--- src/rtl/spi_flash_pkg.sv ---
// Shared SPI flash controller definitions: request/data FSM state encodings, opcodes and bit-length helper.
package spi_flash_pkg;

    typedef enum logic [1:0] {
        IDLE     = 2'd0,
        EX_REQ   = 2'd1,
        REQ_EXEC = 2'd2,
        REQ_FSH  = 2'd3
    } req_state_t;

    typedef enum logic [2:0] {
        DIDLE      = 3'd0,
        SEND_CMD   = 3'd1,
        SEND_ADDR2 = 3'd2,
        SEND_ADDR1 = 3'd3,
        SEND_ADDR0 = 3'd4,
        SEND_DUMMY = 3'd5,
        RECV_DATA  = 3'd6,
        RECV_FSH   = 3'd7
    } data_state_t;

    localparam logic [7:0] OP_READ      = 8'h03;
    localparam logic [7:0] OP_FAST_READ = 8'h0B;
    localparam logic [7:0] OP_PAGE_PRG  = 8'h02;

    localparam int unsigned LEN_W = 24;

    // Bit count on the SPI lanes for a number of bytes.
    function automatic logic [LEN_W-1:0] bits_len(input int unsigned bytes, input int unsigned ssize);
        return LEN_W'((bytes * 32'd8) / ssize);
    endfunction

endpackage

--- src/rtl/flash_rd_fifo.sv ---
// Synchronous FIFO with a registered head: rd_data/rd_valid present the oldest entry.
module flash_rd_fifo #(
    parameter int unsigned DSIZE = 8,
    parameter int unsigned DEPTH = 16
) (
    input  logic             clock,
    input  logic             rst_n,
    input  logic             wr_en,
    input  logic [DSIZE-1:0] wr_data,
    input  logic             rd_en,
    output logic [DSIZE-1:0] rd_data,
    output logic             rd_valid,
    output logic             full,
    output logic             empty
);

    localparam int unsigned AW = $clog2(DEPTH);
    localparam int unsigned CW = AW + 1;

    logic [DSIZE-1:0] mem [DEPTH];
    logic [AW-1:0]    wptr;
    logic [AW-1:0]    rptr;
    logic [AW-1:0]    rptr_nxt;
    logic [CW-1:0]    count;
    logic [CW-1:0]    count_nxt;
    logic             wr_ok;
    logic             rd_ok;

    // A write while full is only taken when a read frees a slot in the same cycle.
    always_comb begin
        rd_ok     = rd_en && rd_valid;
        wr_ok     = wr_en && (!full || rd_ok);
        rptr_nxt  = rd_ok ? AW'(rptr + 1'b1) : rptr;
        count_nxt = count + CW'(wr_ok) - CW'(rd_ok);
    end

    always_ff @(posedge clock) begin
        if (wr_ok) begin
            mem[wptr] <= wr_data;
        end
    end

    always_ff @(posedge clock or negedge rst_n) begin
        if (!rst_n) begin
            wptr     <= '0;
            rptr     <= '0;
            count    <= '0;
            full     <= 1'b0;
            empty    <= 1'b1;
            rd_valid <= 1'b0;
            rd_data  <= '0;
        end else begin
            if (wr_ok) begin
                wptr <= AW'(wptr + 1'b1);
            end
            rptr     <= rptr_nxt;
            count    <= count_nxt;
            full     <= (count_nxt == CW'(DEPTH));
            empty    <= (count_nxt == '0);
            rd_valid <= (count_nxt != '0);
            // Head register bypasses the write when the new entry becomes the head.
            if (count_nxt != '0) begin
                rd_data <= (wr_ok && (wptr == rptr_nxt)) ? wr_data : mem[rptr_nxt];
            end
        end
    end

endmodule

--- src/rtl/read_flash_burst.sv ---
// SPI flash burst reader: sends READ + 24-bit address, streams BURST_LEN received bytes through a FIFO.
// Define READ_FLASH_BURST_FAST_READ_EN for FAST_READ (0x0B) with one dummy byte after the address.
module read_flash_burst
    import spi_flash_pkg::*;
#(
    parameter int unsigned DSIZE      = 8,
    parameter int unsigned SSIZE      = 1,
    parameter int unsigned BURST_LEN  = 256,
    parameter logic [7:0]  READ_CMD   = OP_READ,
    parameter int unsigned FIFO_DEPTH = 16
) (
    input  logic             clock,
    input  logic             rst_n,
    input  logic             start,
    input  logic [23:0]      start_addr,
    output logic             busy,
    output logic             finish,
    output logic             overflow,
    output logic             spi_request,
    output logic [23:0]      spi_req_len,
    output logic [23:0]      spi_req_wr_len,
    input  logic             spi_busy,
    input  logic             spi_clk_en,
    input  logic             spi_wr_ready,
    output logic             spi_wr_vld,
    output logic [DSIZE-1:0] spi_wr_data,
    input  logic             spi_rd_vld,
    input  logic [DSIZE-1:0] spi_rd_data,
    output logic             out_valid,
    output logic [DSIZE-1:0] out_data,
    input  logic             out_ready
);

    localparam int unsigned CNT_W = 9;

`ifdef READ_FLASH_BURST_FAST_READ_EN
    localparam logic [7:0]  OPCODE     = OP_FAST_READ;
    localparam int unsigned WR_BYTES   = 5;
    localparam data_state_t AFTER_ADDR = SEND_DUMMY;
`else
    localparam logic [7:0]  OPCODE     = READ_CMD;
    localparam int unsigned WR_BYTES   = 4;
    localparam data_state_t AFTER_ADDR = RECV_DATA;
`endif

    req_state_t       req_state;
    req_state_t       req_next;
    data_state_t      data_state;
    data_state_t      data_next;
    logic [23:0]      addr;
    logic [CNT_W-1:0] byte_cnt;
    logic             start_ok;
    logic             req_exit;
    logic             wr_adv;
    logic             sending;
    logic [7:0]       wr_byte;
    logic             rd_take;
    logic             fifo_rd;
    logic             fifo_full;
    logic             fifo_empty;

    assign spi_req_len    = bits_len(BURST_LEN + WR_BYTES, SSIZE);
    assign spi_req_wr_len = bits_len(WR_BYTES, SSIZE);

    assign rd_take = (data_state == RECV_DATA) && spi_rd_vld && (byte_cnt < CNT_W'(BURST_LEN));
    assign fifo_rd = out_valid && out_ready;

    // Request FSM: waits for the SPI master to take and complete the request, then for the FIFO to drain.
    always_comb begin
        req_next = req_state;
        start_ok = 1'b0;
        case (req_state)
            IDLE: begin
                if (start) begin
                    req_next = EX_REQ;
                    start_ok = 1'b1;
                end
            end
            EX_REQ:   if (spi_busy) req_next = REQ_EXEC;
            REQ_EXEC: if (!spi_busy && fifo_empty && !rd_take) req_next = REQ_FSH;
            REQ_FSH:  req_next = IDLE;
            default:  req_next = IDLE;
        endcase
        req_exit = (req_state == REQ_EXEC) && (req_next != REQ_EXEC);
    end

    always_ff @(posedge clock or negedge rst_n) begin
        if (!rst_n) begin
            req_state   <= IDLE;
            spi_request <= 1'b0;
            busy        <= 1'b0;
            finish      <= 1'b0;
            addr        <= '0;
        end else begin
            req_state   <= req_next;
            spi_request <= (req_next == EX_REQ);
            busy        <= (req_next == EX_REQ) || (req_next == REQ_EXEC);
            finish      <= (req_next == REQ_FSH);
            if (start_ok) begin
                addr <= start_addr;
            end
        end
    end

    // Data FSM: one command/address byte per accepted SPI byte slot, then receive until the request ends.
    always_comb begin
        data_next = data_state;
        wr_adv    = spi_wr_ready && spi_clk_en;
        case (data_state)
            DIDLE:      if (start_ok) data_next = SEND_CMD;
            SEND_CMD:   if (wr_adv) data_next = SEND_ADDR2;
            SEND_ADDR2: if (wr_adv) data_next = SEND_ADDR1;
            SEND_ADDR1: if (wr_adv) data_next = SEND_ADDR0;
            SEND_ADDR0: if (wr_adv) data_next = AFTER_ADDR;
            SEND_DUMMY: if (wr_adv) data_next = RECV_DATA;
            RECV_DATA:  data_next = RECV_DATA;
            RECV_FSH:   data_next = DIDLE;
            default:    data_next = DIDLE;
        endcase
        if (req_exit && (data_state != DIDLE) && (data_state != RECV_FSH)) begin
            data_next = RECV_FSH;
        end

        sending = 1'b0;
        wr_byte = 8'h00;
        case (data_next)
            SEND_CMD:   begin sending = 1'b1; wr_byte = OPCODE;       end
            SEND_ADDR2: begin sending = 1'b1; wr_byte = addr[23:16];  end
            SEND_ADDR1: begin sending = 1'b1; wr_byte = addr[15:8];   end
            SEND_ADDR0: begin sending = 1'b1; wr_byte = addr[7:0];    end
            SEND_DUMMY: begin sending = 1'b1; wr_byte = 8'h00;        end
            default:    begin sending = 1'b0; wr_byte = 8'h00;        end
        endcase
    end

    always_ff @(posedge clock or negedge rst_n) begin
        if (!rst_n) begin
            data_state  <= DIDLE;
            spi_wr_vld  <= 1'b0;
            spi_wr_data <= '0;
            byte_cnt    <= '0;
            overflow    <= 1'b0;
        end else begin
            data_state  <= data_next;
            spi_wr_vld  <= sending;
            spi_wr_data <= DSIZE'(wr_byte);
            if (start_ok) begin
                byte_cnt <= '0;
            end else if (rd_take) begin
                byte_cnt <= CNT_W'(byte_cnt + 1'b1);
            end
            if (start_ok) begin
                overflow <= 1'b0;
            end else if (rd_take && fifo_full && !fifo_rd) begin
                overflow <= 1'b1;
            end
        end
    end

    flash_rd_fifo #(
        .DSIZE (DSIZE),
        .DEPTH (FIFO_DEPTH)
    ) u_fifo (
        .clock    (clock),
        .rst_n    (rst_n),
        .wr_en    (rd_take),
        .wr_data  (spi_rd_data),
        .rd_en    (fifo_rd),
        .rd_data  (out_data),
        .rd_valid (out_valid),
        .full     (fifo_full),
        .empty    (fifo_empty)
    );

endmodule

--- config.mk ---
export PLATFORM = ihp-sg13g2
export DESIGN_NAME = read_flash_burst
export DESIGN_NICKNAME = d
export VERILOG_FILES = /design/src/rtl/spi_flash_pkg.sv /design/src/rtl/flash_rd_fifo.sv /design/src/rtl/read_flash_burst.sv
export SDC_FILE = /design/constraint.sdc
export NUM_CORES = 1
export LEC_CHECK = 0
export BUFFER_PORTS_ARGS = -buffer_cell sg13g2_buf_2
export CAP_MARGIN = 20
export CORE_AREA = 20 20 254 257
export DETAILED_ROUTE_END_ITERATION = 8
export DIE_AREA = 0 0 274 277
export GPL_TIMING_DRIVEN = 0
export SLEW_MARGIN = 15
export SYNTH_ARGS = -nofsm -noshare
export SYNTH_HDL_FRONTEND = slang
export SYNTH_HIERARCHICAL = 1
export SYNTH_SLANG_ARGS = --single-unit
--- constraint.sdc ---
create_clock -name clock -period 2.5 [get_ports clock]
set_clock_uncertainty 0.1 [all_clocks]
set_input_delay 0.25 -clock clock [delete_from_list [all_inputs] [get_ports clock]]
set_output_delay 0.25 -clock clock [all_outputs]
set_load 0.02 [all_outputs]
==> results.sh, run 1 <==
export IMPL_place_hpwl_mm=31.89
export IMPL_via_per_inst=6.061
export IMPL_drtIter0Drc=571
export IMPL_wl_metal2_mm=20.25
export IMPL_cts_inserted_buffers=31
export IMPL_postCtsSetupRepairBufs=0
export IMPL_dieArea_um2=75900
export IMPL_worstPathMaxFanout=8
export IMPL_yosysWarnings=4
export IMPL_grt_usage_pct=7.061
export IMPL_dr_wl_metal4_mm=1.814
export IMPL_clkPwrFrac_pct=21.9
export IMPL_power_density_nw_per_um2=546.8
export IMPL_cts_root_buf="buf_8"
export IMPL_drcViolationCount=0
export IMPL_crit_slowest_cell="dfrbpq_1"
export IMPL_grt_max_degree=9
export IMPL_rows=61
export IMPL_p_switching_uw=3231
export IMPL_max_slew_margin_pct=84.56
export IMPL_antenna_cells=0
export IMPL_ir_drop_mv=14.58
export IMPL_cts_hold_buffers=0
export IMPL_vias=8092
export IMPL_min_period_ns=2.300
export IMPL_start_util_pct=36.01
export IMPL_slew_violations=0
export IMPL_wirelength_mm=41.22
export IMPL_drtAntennaViolNets=0
export IMPL_seqPwrFrac_pct=49.1
export IMPL_comb_power_share_pct=29.0
export IMPL_cp_data_required_time_ns=2.58
export IMPL_cts_tree="done"
export IMPL_port_buffers=53
export IMPL_num_nets_final=1374
export IMPL_setup_tns_ns=0
export IMPL_clk_path_buf_depth=3
export IMPL_synth_seq_cells=203
export IMPL_setup_viol=0
export IMPL_cp_slowest_stage_delay_ns=0.20
export IMPL_grt_pass1_wl_mm=62.25
export IMPL_grt_pass1_vias=8399
export IMPL_rsz0062_at_grt="false"
export IMPL_end_kind="flip-flop"
export IMPL_drive_gt1_share_pct=11.46
export IMPL_grt_overflow=0
export IMPL_dieWidth_um=274
export IMPL_synth_cell_type_count=43
export IMPL_switching_share_pct=25.58
export IMPL_period_share_pct=92.01
export IMPL_pin_count=110
export IMPL_p_int_uw=9399
export IMPL_worstSkewPairLatency_ns=0.30
export IMPL_p_leak_uw=2.060
export IMPL_seq_area_frac_synth_pct=51.24
export IMPL_syn_to_final_growth_pct=19.02
export IMPL_synth_cell_area_um2=19410
export IMPL_route_metal3_wl_mm=19.11
export IMPL_worstSetupStartpointType="flip-flop"
export IMPL_drv_fanout=0
export IMPL_timing_fmax_ghz=0.4347
export IMPL_maxCapViolations=0
export IMPL_syn_inst=1005
export IMPL_nWellTaps=0
export IMPL_final_hold_viol_count=0
export IMPL_htree_levels=2
export IMPL_hold_path_class="input pin to flip-flop"
export IMPL_criticalPathCategory="flip-flop to flip-flop"
export IMPL_crit_chain="buf_16 > buf_1 > nand2b_2 > or2_1 > inv_1 > buf_2 > inv_1 > a21oi_2 > nand2_1 > nor3_1 > buf_2 > mux2_1"
export IMPL_power_uw=12630
export IMPL_avgSynthCellArea_um2=19.31
export IMPL_grt_antenna_before_repair=0
export IMPL_post_drt_wl_per_cell_um=30.88
export IMPL_die_h_um=277
export IMPL_outcome="completed"
export IMPL_tightest_slew_ns=0.3871
export IMPL_final_fill_count=3197
export IMPL_arrival_ns=2.38
export IMPL_clock_sinks=203
export IMPL_gp_congestion=0.5522
export IMPL_path_clk_slew_ns=0.03
export IMPL_drt_first_pass_iters=6
export IMPL_coreArea_um2=53900
## flip-flops by register name, summed over array words and instances, names as in the netlist, 2 cells and up
signal	flops
req_state	2
byte_cnt	9
addr	24
u_fifo/wptr	4
data_state	3
u_fifo/mem	128
spi_wr_data	8
u_fifo/count	5
u_fifo/rptr	4
u_fifo/rd_data	8
## cell usage after synthesis (all sizes together)
cell | n | area [um2]
a221oi | 18 | 261.3
or2 | 7 | 63.50
nor4 | 3 | 54.43
nor2b | 42 | 384.7
nand4 | 6 | 65.32
and4 | 3 | 43.55
buf | 138 | 1234
nand3 | 23 | 208.7
xnor2 | 16 | 232.2
a21oi | 43 | 401.0
xor2 | 10 | 145.2
nand3b | 3 | 38.10
dfrbpq | 203 | 9945
inv | 28 | 159.7
tiehi | 2 | 14.52
tielo | 1 | 7.258
nor2 | 25 | 192.3
mux2 | 220 | 3993
and3 | 2 | 25.40
nand2b | 12 | 114.3
a22oi | 51 | 553.3
o21ai | 60 | 544.3
a21o | 2 | 25.40
nand2 | 64 | 468.1
or3 | 1 | 12.70
and2 | 10 | 92.53
nor3 | 10 | 97.98
or4 | 2 | 29.03
## cell families after synthesis
| kind of cell | Yosys count | share of synthesized area, % |
|---|---|---|
| AO/OA/AOI/OAI | 174 | 9.199 |
| XOR/XNOR | 26 | 1.945 |
| buffers and inverters | 166 | 7.180 |
| flip-flops | 203 | 51.24 |
| multiplexers | 220 | 20.58 |
| other | 3 | 0.1122 |
| AND/OR/NAND/NOR | 213 | 9.742 |
## area by class of cell
type | instances | area, um2 | share of cell area (%)
clock buffers | 34 | 1433 | 6.205
multi-input cells | 633 | 8056 | 34.87
plain buffers | 138 | 1234 | 5.341
inverters | 28 | 159.7 | 0.6912
repair buffers | 123 | 996.1 | 4.312
tie cells | 176 | 1277 | 5.529
flip-flops and latches | 203 | 9945 | 43.05
## power by group through the flow
stage               combinational, uW  sequential (uW)  clock (uW)
finish                           3660             6210        2770
global route                     3980             6290        2910
CTS                              3630             6210        2790
detailed placement               3600             6250           0
global placement                 3380             6220           0
floorplan                        2520             6200           0
## through the flow
step / std cells / hold slack, ns / utilization [%] / worst slack, ns / cell area (um2)
after floorplan: 1178 / 0.1594 / - / 0.7574 / 20660
final: 1335 / 0.03729 / 42.86 / 0.1996 / 23100
after detailed placement: 1301 / 0.1753 / 40.17 / -0.006742 / 21650
after global routing: 1335 / 0.005866 / 42.86 / 0.05557 / 23100
after CTS: 1335 / 0.01661 / 42.84 / 0.09807 / 23090
after global placement: 1231 / 0.1687 / 39.23 / 0.3012 / 21150
## timing repair
| action | in CTS | in global routing |
|---|---|---|
| endpoints found under the setup margin | 1 | 21 |
| gates resized for setup | 1 | 4 |
| pin swaps | 0 | 1 |
## routing by layer
| metal | vias to the layer above | GRT usage, % | share of wire [%] |
|---|---|---|---|
| Metal1 | 4121 | - | - |
| Metal2 | 3712 | 16.76 | 49 |
| Metal3 | 252 | 11.80 | 46 |
| Metal4 | 7 | 0.2276 | 4.4 |
| Metal5 | - | 0 | 0.13 |
## worst max-delay path, delay by kind of cell, from the launching register on
kind            cells  cell delay [ns]
compound gates      1             0.20
buf+inv             6             0.76
flops               1             0.20
mux                 1             0.20
simple gates        4             0.72
## cells in the final DEF, fill, tap and decap left out, types with 3 or more instances in the layout
| cell type | count |
|---|---|
| a21oi_1 | 41 |
| a221oi_1 | 18 |
| a22oi_1 | 51 |
| and2_1 | 9 |
| and4_1 | 3 |
| buf_1 | 158 |
| buf_16 | 30 |
| buf_2 | 88 |
| buf_4 | 10 |
| buf_8 | 9 |
| dfrbpq_1 | 203 |
| inv_1 | 26 |
| mux2_1 | 219 |
| nand2_1 | 63 |
| nand2b_1 | 11 |
| nand3_1 | 23 |
| nand3b_1 | 3 |
| nand4_1 | 6 |
| nor2_1 | 22 |
| nor2_2 | 3 |
| nor2b_1 | 41 |
| nor3_1 | 8 |
| o21ai_1 | 60 |
| or2_1 | 7 |
| tiehi | 131 |
| tielo | 45 |
| xnor2_1 | 16 |
| xor2_1 | 10 |
## worst paths after layout
check / from / depth (start not counted) / slack, ns / end
worst max-delay path: data_state[0]$_DFF_PN0_ / 12 / 0.20 / u_fifo/mem[6][0]$_DFFE_PP_
max in group asynchronous: rst_n / 5 / 1.41 / u_fifo/rd_data[5]$_DFFE_PN0P_
worst min register to register: addr[10]$_DFFE_PN0P_ / 2 / 0.18 / spi_wr_data[2]$_DFF_PN0_
worst min-delay path: start_addr[1] / 2 / 0.04 / addr[1]$_DFFE_PN0P_
worst max register to register: data_state[0]$_DFF_PN0_ / 12 / 0.20 / u_fifo/mem[6][0]$_DFFE_PP_
min in group asynchronous: rst_n / 2 / 0.18 / u_fifo/empty$_DFF_PN1_
(Power assumes the default switching activity.)
==> run 2, diff against run 1 <==
--- a/config.mk
+++ b/config.mk
@@ -5,11 +5,12 @@
 export SDC_FILE = /design/constraint.sdc
 export NUM_CORES = 1
 export LEC_CHECK = 0
+export ABC_AREA = 1
 export BUFFER_PORTS_ARGS = -buffer_cell sg13g2_buf_2
 export CAP_MARGIN = 20
-export CORE_AREA = 20 20 254 257
+export CORE_AREA = 20 20 247 250
 export DETAILED_ROUTE_END_ITERATION = 8
-export DIE_AREA = 0 0 274 277
+export DIE_AREA = 0 0 267 270
 export GPL_TIMING_DRIVEN = 0
 export SLEW_MARGIN = 15
 export SYNTH_ARGS = -nofsm -noshare
==> results.sh, run 2 <==
export IMPL_synth_ff_type="dfrbpq_1"
export IMPL_die_h_um=270
export IMPL_drv_fanout=0
export IMPL_synth_seq_cells=203
export IMPL_place_hpwl_mm=31.73
export IMPL_grt_overflow=0
export IMPL_ff2ff_setup_slack_ns=0.18
export IMPL_p_leak_uw=1.939
export IMPL_holdWs_ns=0.03726
export IMPL_syn_to_final_growth_pct=20.94
export IMPL_grt_antenna_before_repair=0
export IMPL_worstSetupStartpointType="flip-flop"
export IMPL_setup_tns_ns=0
export IMPL_min_period_ns=2.316
export IMPL_power_density_nw_per_um2=609.6
export IMPL_max_slew_margin_pct=85.44
export IMPL_path_delay_family="buffers and inverters"
export IMPL_grt_pass1_vias=8552
export IMPL_start_util_pct=35.65
export IMPL_syn_inst=1140
export IMPL_seq_area_frac_synth_pct=54.29
export IMPL_grt_max_degree=9
export IMPL_cts_tree="done"
export IMPL_worstSkewPairLatency_ns=0.31
export IMPL_yosysWarnings=4
export IMPL_top_regs="u_fifo/mem x128, addr x24, byte_cnt x9"
export IMPL_clk_path_buf_depth=3
export IMPL_synth_cell_type_count=32
export IMPL_synth_top_area_cell="dfrbpq_1"
export IMPL_synth_top_cell_area_share_pct=54.29
export IMPL_grt_pass1_wl_mm=60.63
export IMPL_instances_no_fill=1489
export IMPL_synth_cell_area_um2=18320
export IMPL_arrival_ns=2.40
export IMPL_period_share_pct=92.62
export IMPL_synthTopCellsByCount="203 x dfrbpq_1, 184 x nand2_1, 155 x nand3_1, 139 x o21ai_1, 89 x buf_1"
export IMPL_setup_viol=0
export IMPL_clock_sinks=203
export IMPL_dp_cells=1455
export IMPL_timing_fmax_ghz=0.4319
export IMPL_final_cell_mix="203 x dfrbpq_1, 184 x nand2_1, 167 x buf_1"
export IMPL_coreArea_um2=51380
export IMPL_dieArea_um2=72090
export IMPL_ctsResizeCount=0
export IMPL_drtIter0Drc=382
export IMPL_path_buf_inv=9
export IMPL_vias=8472
export IMPL_nWellTaps=0
export IMPL_final_hold_viol_count=0
export IMPL_slew_violations=0
export IMPL_crit_slowest_cell="dfrbpq_1"
export IMPL_cts_hold_buffers=0
export IMPL_gp_congestion=0.5414
export IMPL_wirelength_mm=40.27
export IMPL_largest_register="u_fifo/mem"
export IMPL_hold_path_class="input pin to flip-flop"
export IMPL_num_nets_final=1528
export IMPL_ir_drop_mv=9.763
export IMPL_yosysMostFrequentCell="dfrbpq_1"
export IMPL_drive_gt1_share_pct=11.35
export IMPL_post_drt_wl_per_cell_um=27.05
export IMPL_grt_usage_pct=7.191
export IMPL_largest_reg_flops=128
export IMPL_setup_ws_ns=0.1844
export IMPL_via_per_inst=5.690
export IMPL_yosys_top_cells_area="dfrbpq_1 54%, nand3_1 7.7%, nand2_1 7.3%"
export IMPL_cp_data_required_time_ns=2.58
export IMPL_dieWidth_um=267
export IMPL_pre_cts_slack_ns=0.007617
export IMPL_worstPathMaxFanout=8
export IMPL_cp_slowest_stage_delay_ns=0.20
export IMPL_htree_levels=2
export IMPL_drt_first_pass_iters=5
export IMPL_rsz0062_at_grt="true"
export IMPL_rows=60
export IMPL_outcome="completed"
export IMPL_maxCapViolations=0
export IMPL_crit_chain="nand2_1 > inv_1 > nand2_2 > nor2b_2 > nand3_1 > buf_2 > xor2_1 > buf_4 > buf_1 > inv_4 > buf_1 > o21ai_1 > buf_2 > buf_1 > or2_1 > buf_2 > nand2_1 > a21oi_1"
export IMPL_tightest_slew_ns=0.3651
export IMPL_layout_commonest_cell="dfrbpq_1"
export IMPL_drcViolationCount=0
export IMPL_cts_root_buf="buf_8"
export IMPL_antenna_cells=0
export IMPL_path_clk_slew_ns=0.03
export IMPL_criticalPathCategory="flip-flop to flip-flop"
export IMPL_avgSynthCellArea_um2=16.07
export IMPL_port_buffers=61
export IMPL_drtAntennaViolNets=0
export IMPL_postCtsSetupRepairBufs=0
export IMPL_pin_count=110
export IMPL_end_kind="flip-flop"
export IMPL_cts_inserted_buffers=31
## run 2: cell type report
class	instances	area [um2]
plain buffers	118	934.4
clock buffers	34	1433
fillers	3138	29230
inverters	62	353.8
multi-input cells	754	7063
flip-flops and latches	203	9945
tie cells	176	1277
repair buffers	142	1147
## run 2: through the flow
stage	utilization, %	area, um2	total power (uW)
global placement	39.17	20130	10320
finish	43.11	22150	13510
detailed placement	40.31	20720	10680
floorplan	-	19570	9148
global route	43.11	22150	14160
CTS	43.10	22150	13480
## run 2: layer usage
layer | GRT usage [%] | vias up | wire, um
Metal4 | 0.4335 | 8 | 1937
Metal1 | - | 4436 | -
Metal5 | 0 | - | 21
Metal3 | 11.36 | 226 | 17710
Metal2 | 17.72 | 3802 | 20610
## run 2: logic make-up (layout without fill, tap and decap cells)
kind of cell,count (synthesis),after routing,share of synthesized area (%)
compound gates,163,163,8.152
xor+xnor,15,15,1.189
buf+inv,180,356,7.032
flops,203,203,54.29
mux,24,24,2.377
other cells,3,176,0.1189
simple gates,552,552,26.84
## run 2: where the power goes
| part | internal (uW) | switching [uW] | total [uW] |
|---|---|---|---|
| registers | 5860 | 336 | 6200 |
| clock network | 1820 | 959 | 2780 |
| logic | 1750 | 2770 | 4520 |
| total | 9430 | 4070 | 13500 |
## run 2: path summary, 6_finish.rpt
kind	cells past startpoint	start	to
max	18	u_fifo/rd_valid$_DFF_PN0_	u_fifo/rd_data[6]$_DFFE_PN0P_
min	2	start_addr[22]	addr[22]$_DFFE_PN0P_
max reg2reg	18	u_fifo/rd_valid$_DFF_PN0_	u_fifo/rd_data[6]$_DFFE_PN0P_
min reg2reg	2	u_fifo/mem[9][3]$_DFFE_PP_	u_fifo/mem[9][3]$_DFFE_PP_
max in group asynchronous	4	rst_n	addr[10]$_DFFE_PN0P_
min in group asynchronous	2	rst_n	u_fifo/rd_valid$_DFF_PN0_
==> run 3, diff against run 2 <==
--- a/config.mk
+++ b/config.mk
@@ -8,10 +8,13 @@
 export ABC_AREA = 1
 export BUFFER_PORTS_ARGS = -buffer_cell sg13g2_buf_2
 export CAP_MARGIN = 20
+export CELL_PAD_IN_SITES_DETAIL_PLACEMENT = 1
+export CELL_PAD_IN_SITES_GLOBAL_PLACEMENT = 2
 export CORE_AREA = 20 20 247 250
 export DETAILED_ROUTE_END_ITERATION = 8
 export DIE_AREA = 0 0 267 270
 export GPL_TIMING_DRIVEN = 0
+export PLACE_DENSITY_LB_ADDON = 0.1
 export SLEW_MARGIN = 15
 export SYNTH_ARGS = -nofsm -noshare
 export SYNTH_HDL_FRONTEND = slang
==> results.sh, run 3 (synthesis gave the netlist of run 2 again) <==
export IMPL_outcome="completed"
export IMPL_hold_path_class="input pin to flip-flop"
export IMPL_ir_drop_mv=17.35
export IMPL_top_regs="u_fifo/mem x128, addr x24, byte_cnt x9"
export IMPL_cts_root_buf="buf_8"
export IMPL_dp_cells=1455
export IMPL_post_drt_wl_per_cell_um=31.00
export IMPL_wl_metal2_mm=25.08
export IMPL_gp_congestion=0.5218
export IMPL_layout_commonest_cell="dfrbpq_1"
export IMPL_cp_data_required_time_ns=2.58
export IMPL_hold_start="start_addr[22]"
export IMPL_final_cell_mix="203 x dfrbpq_1, 183 x nand2_1, 160 x buf_1"
export IMPL_tightest_slew_ns=0.3531
export IMPL_grt_pass1_wl_mm=68.00
export IMPL_arrival_ns=2.36
export IMPL_period_share_pct=91.12
export IMPL_clock_sinks=203
export IMPL_max_slew_margin_pct=85.92
export IMPL_port_buffers=61
export IMPL_slew_violations=0
export IMPL_instances_no_fill=1490
export IMPL_syn_to_final_growth_pct=21.19
export IMPL_die_h_um=270
export IMPL_path_clk_slew_ns=0.03
export IMPL_maxCapViolations=0
export IMPL_dieArea_um2=72090
export IMPL_drcViolationCount=0
export IMPL_power_density_nw_per_um2=617.0
export IMPL_route_metal3_wl_mm=20.20
export IMPL_drtIter0Drc=337
export IMPL_drtAntennaViolNets=0
export IMPL_dieWidth_um=267
export IMPL_coreArea_um2=51380
export IMPL_antenna_cells=0
export IMPL_setup_tns_ns=0
export IMPL_r2r_start="data_state[1]$_DFF_PN0_"
export IMPL_drive_gt1_share_pct=12.08
export IMPL_setup_ws_ns=0.2221
export IMPL_min_period_ns=2.278
export IMPL_largest_register="u_fifo/mem"
export IMPL_grt_overflow=0
export IMPL_holdWs_ns=0.04543
export IMPL_worstPathMaxFanout=8
export IMPL_wirelength_mm=46.19
export IMPL_grt_usage_pct=8.299
export IMPL_power_uw=13700
export IMPL_place_hpwl_mm=36.28
export IMPL_p_leak_uw=1.810
export IMPL_grt_antenna_before_repair=0
export IMPL_end_kind="flip-flop"
export IMPL_drt_first_pass_iters=4
export IMPL_setup_viol=0
export IMPL_pin_count=110
export IMPL_worstSetupStartpointType="flip-flop"
export IMPL_clk_path_buf_depth=3
export IMPL_vias=8532
export IMPL_grt_pass1_vias=9195
export IMPL_final_hold_viol_count=0
export IMPL_cts_tree="done"
export IMPL_dr_wl_metal4_um=893
export IMPL_largest_reg_flops=128
export IMPL_grt_max_degree=9
export IMPL_pre_cts_slack_ns=0.01559
export IMPL_startpoint="data_state[1]$_DFF_PN0_"
export IMPL_num_nets_final=1529
export IMPL_nWellTaps=0
export IMPL_htree_levels=2
export IMPL_rows=60
export IMPL_cts_hold_buffers=0
export IMPL_drv_fanout=0
export IMPL_via_per_inst=5.726
export IMPL_criticalPathCategory="flip-flop to flip-flop"
export IMPL_worstSkewPairLatency_ns=0.31
export IMPL_cts_inserted_buffers=31
export IMPL_start_util_pct=35.65
export IMPL_timing_fmax_ghz=0.4390
-- run 3: cell type report --
| class | instances | area [um2] |
|---|---|---|
| inverters | 62 | 353.8 |
| plain buffers | 118 | 934.4 |
| fillers | 3598 | 29180 |
| repair buffers | 143 | 1174 |
| clock buffers | 34 | 1433 |
| multi-input cells | 754 | 7082 |
| tie cells | 176 | 1277 |
| flip-flops and latches | 203 | 9945 |
-- run 3: worst max-delay path, stage by stage, from the launching register on --
cell      delay (ns)
dfrbpq_1        0.24
nand2_2         0.10
nor2_2          0.07
nand2_2         0.11
inv_1           0.13
inv_2           0.07
o21ai_1         0.14
nand3_1         0.12
buf_4           0.10
nor2_1          0.06
nor2_1          0.05
xnor2_1         0.09
nand2_1         0.11
nor2_2          0.08
buf_8           0.09
buf_2           0.12
nand2_2         0.07
buf_1           0.16
nor2_1          0.10
a21oi_1         0.04
-- run 3: metrics by stage --
| step | cell area [um2] | util [%] |
|---|---|---|
| after global routing | 22200 | 43.20 |
| after detailed placement | 20720 | 40.31 |
| after global placement | 20130 | 39.17 |
| final | 22200 | 43.20 |
| after floorplan | 19570 | - |
| after CTS | 22150 | 43.10 |
-- run 3: final timing paths --
path                                                 end  slack [ns]  cells past startpoint
hold reg to reg               u_fifo/mem[0][3]$_DFFE_PP_        0.19                      2
hold / removal                      addr[22]$_DFFE_PN0P_        0.05                      2
setup / recovery           u_fifo/rd_data[0]$_DFFE_PN0P_        0.22                     19
max in group asynchronous           addr[10]$_DFFE_PN0P_        1.41                      5
setup reg to reg           u_fifo/rd_data[0]$_DFFE_PN0P_        0.22                     19
min in group asynchronous           spi_wr_vld$_DFF_PN0_        0.41                      3
-- run 3: per-layer routing --
layer   vias up  GRT usage (%)  share of wire [%]
Metal2     3964          20.67                 54
Metal3      120          13.19                 44
Metal4        6         0.1686                1.9
Metal5        -              0              0.037
Metal1     4442              -                  -
-- run 3: where the power goes --
group	internal (uW)	total, uW	switching [uW]
logic	1770	4700	2930
registers	5860	6190	328
clock network	1820	2810	982
total	9460	13700	4240
-- run 3: repair_timing --
action                     in CTS  in global routing
hold endpoints to repair        0                  0
setup endpoints to repair       0                  9
resized for setup               0                 13
setup buffers                   0                  1
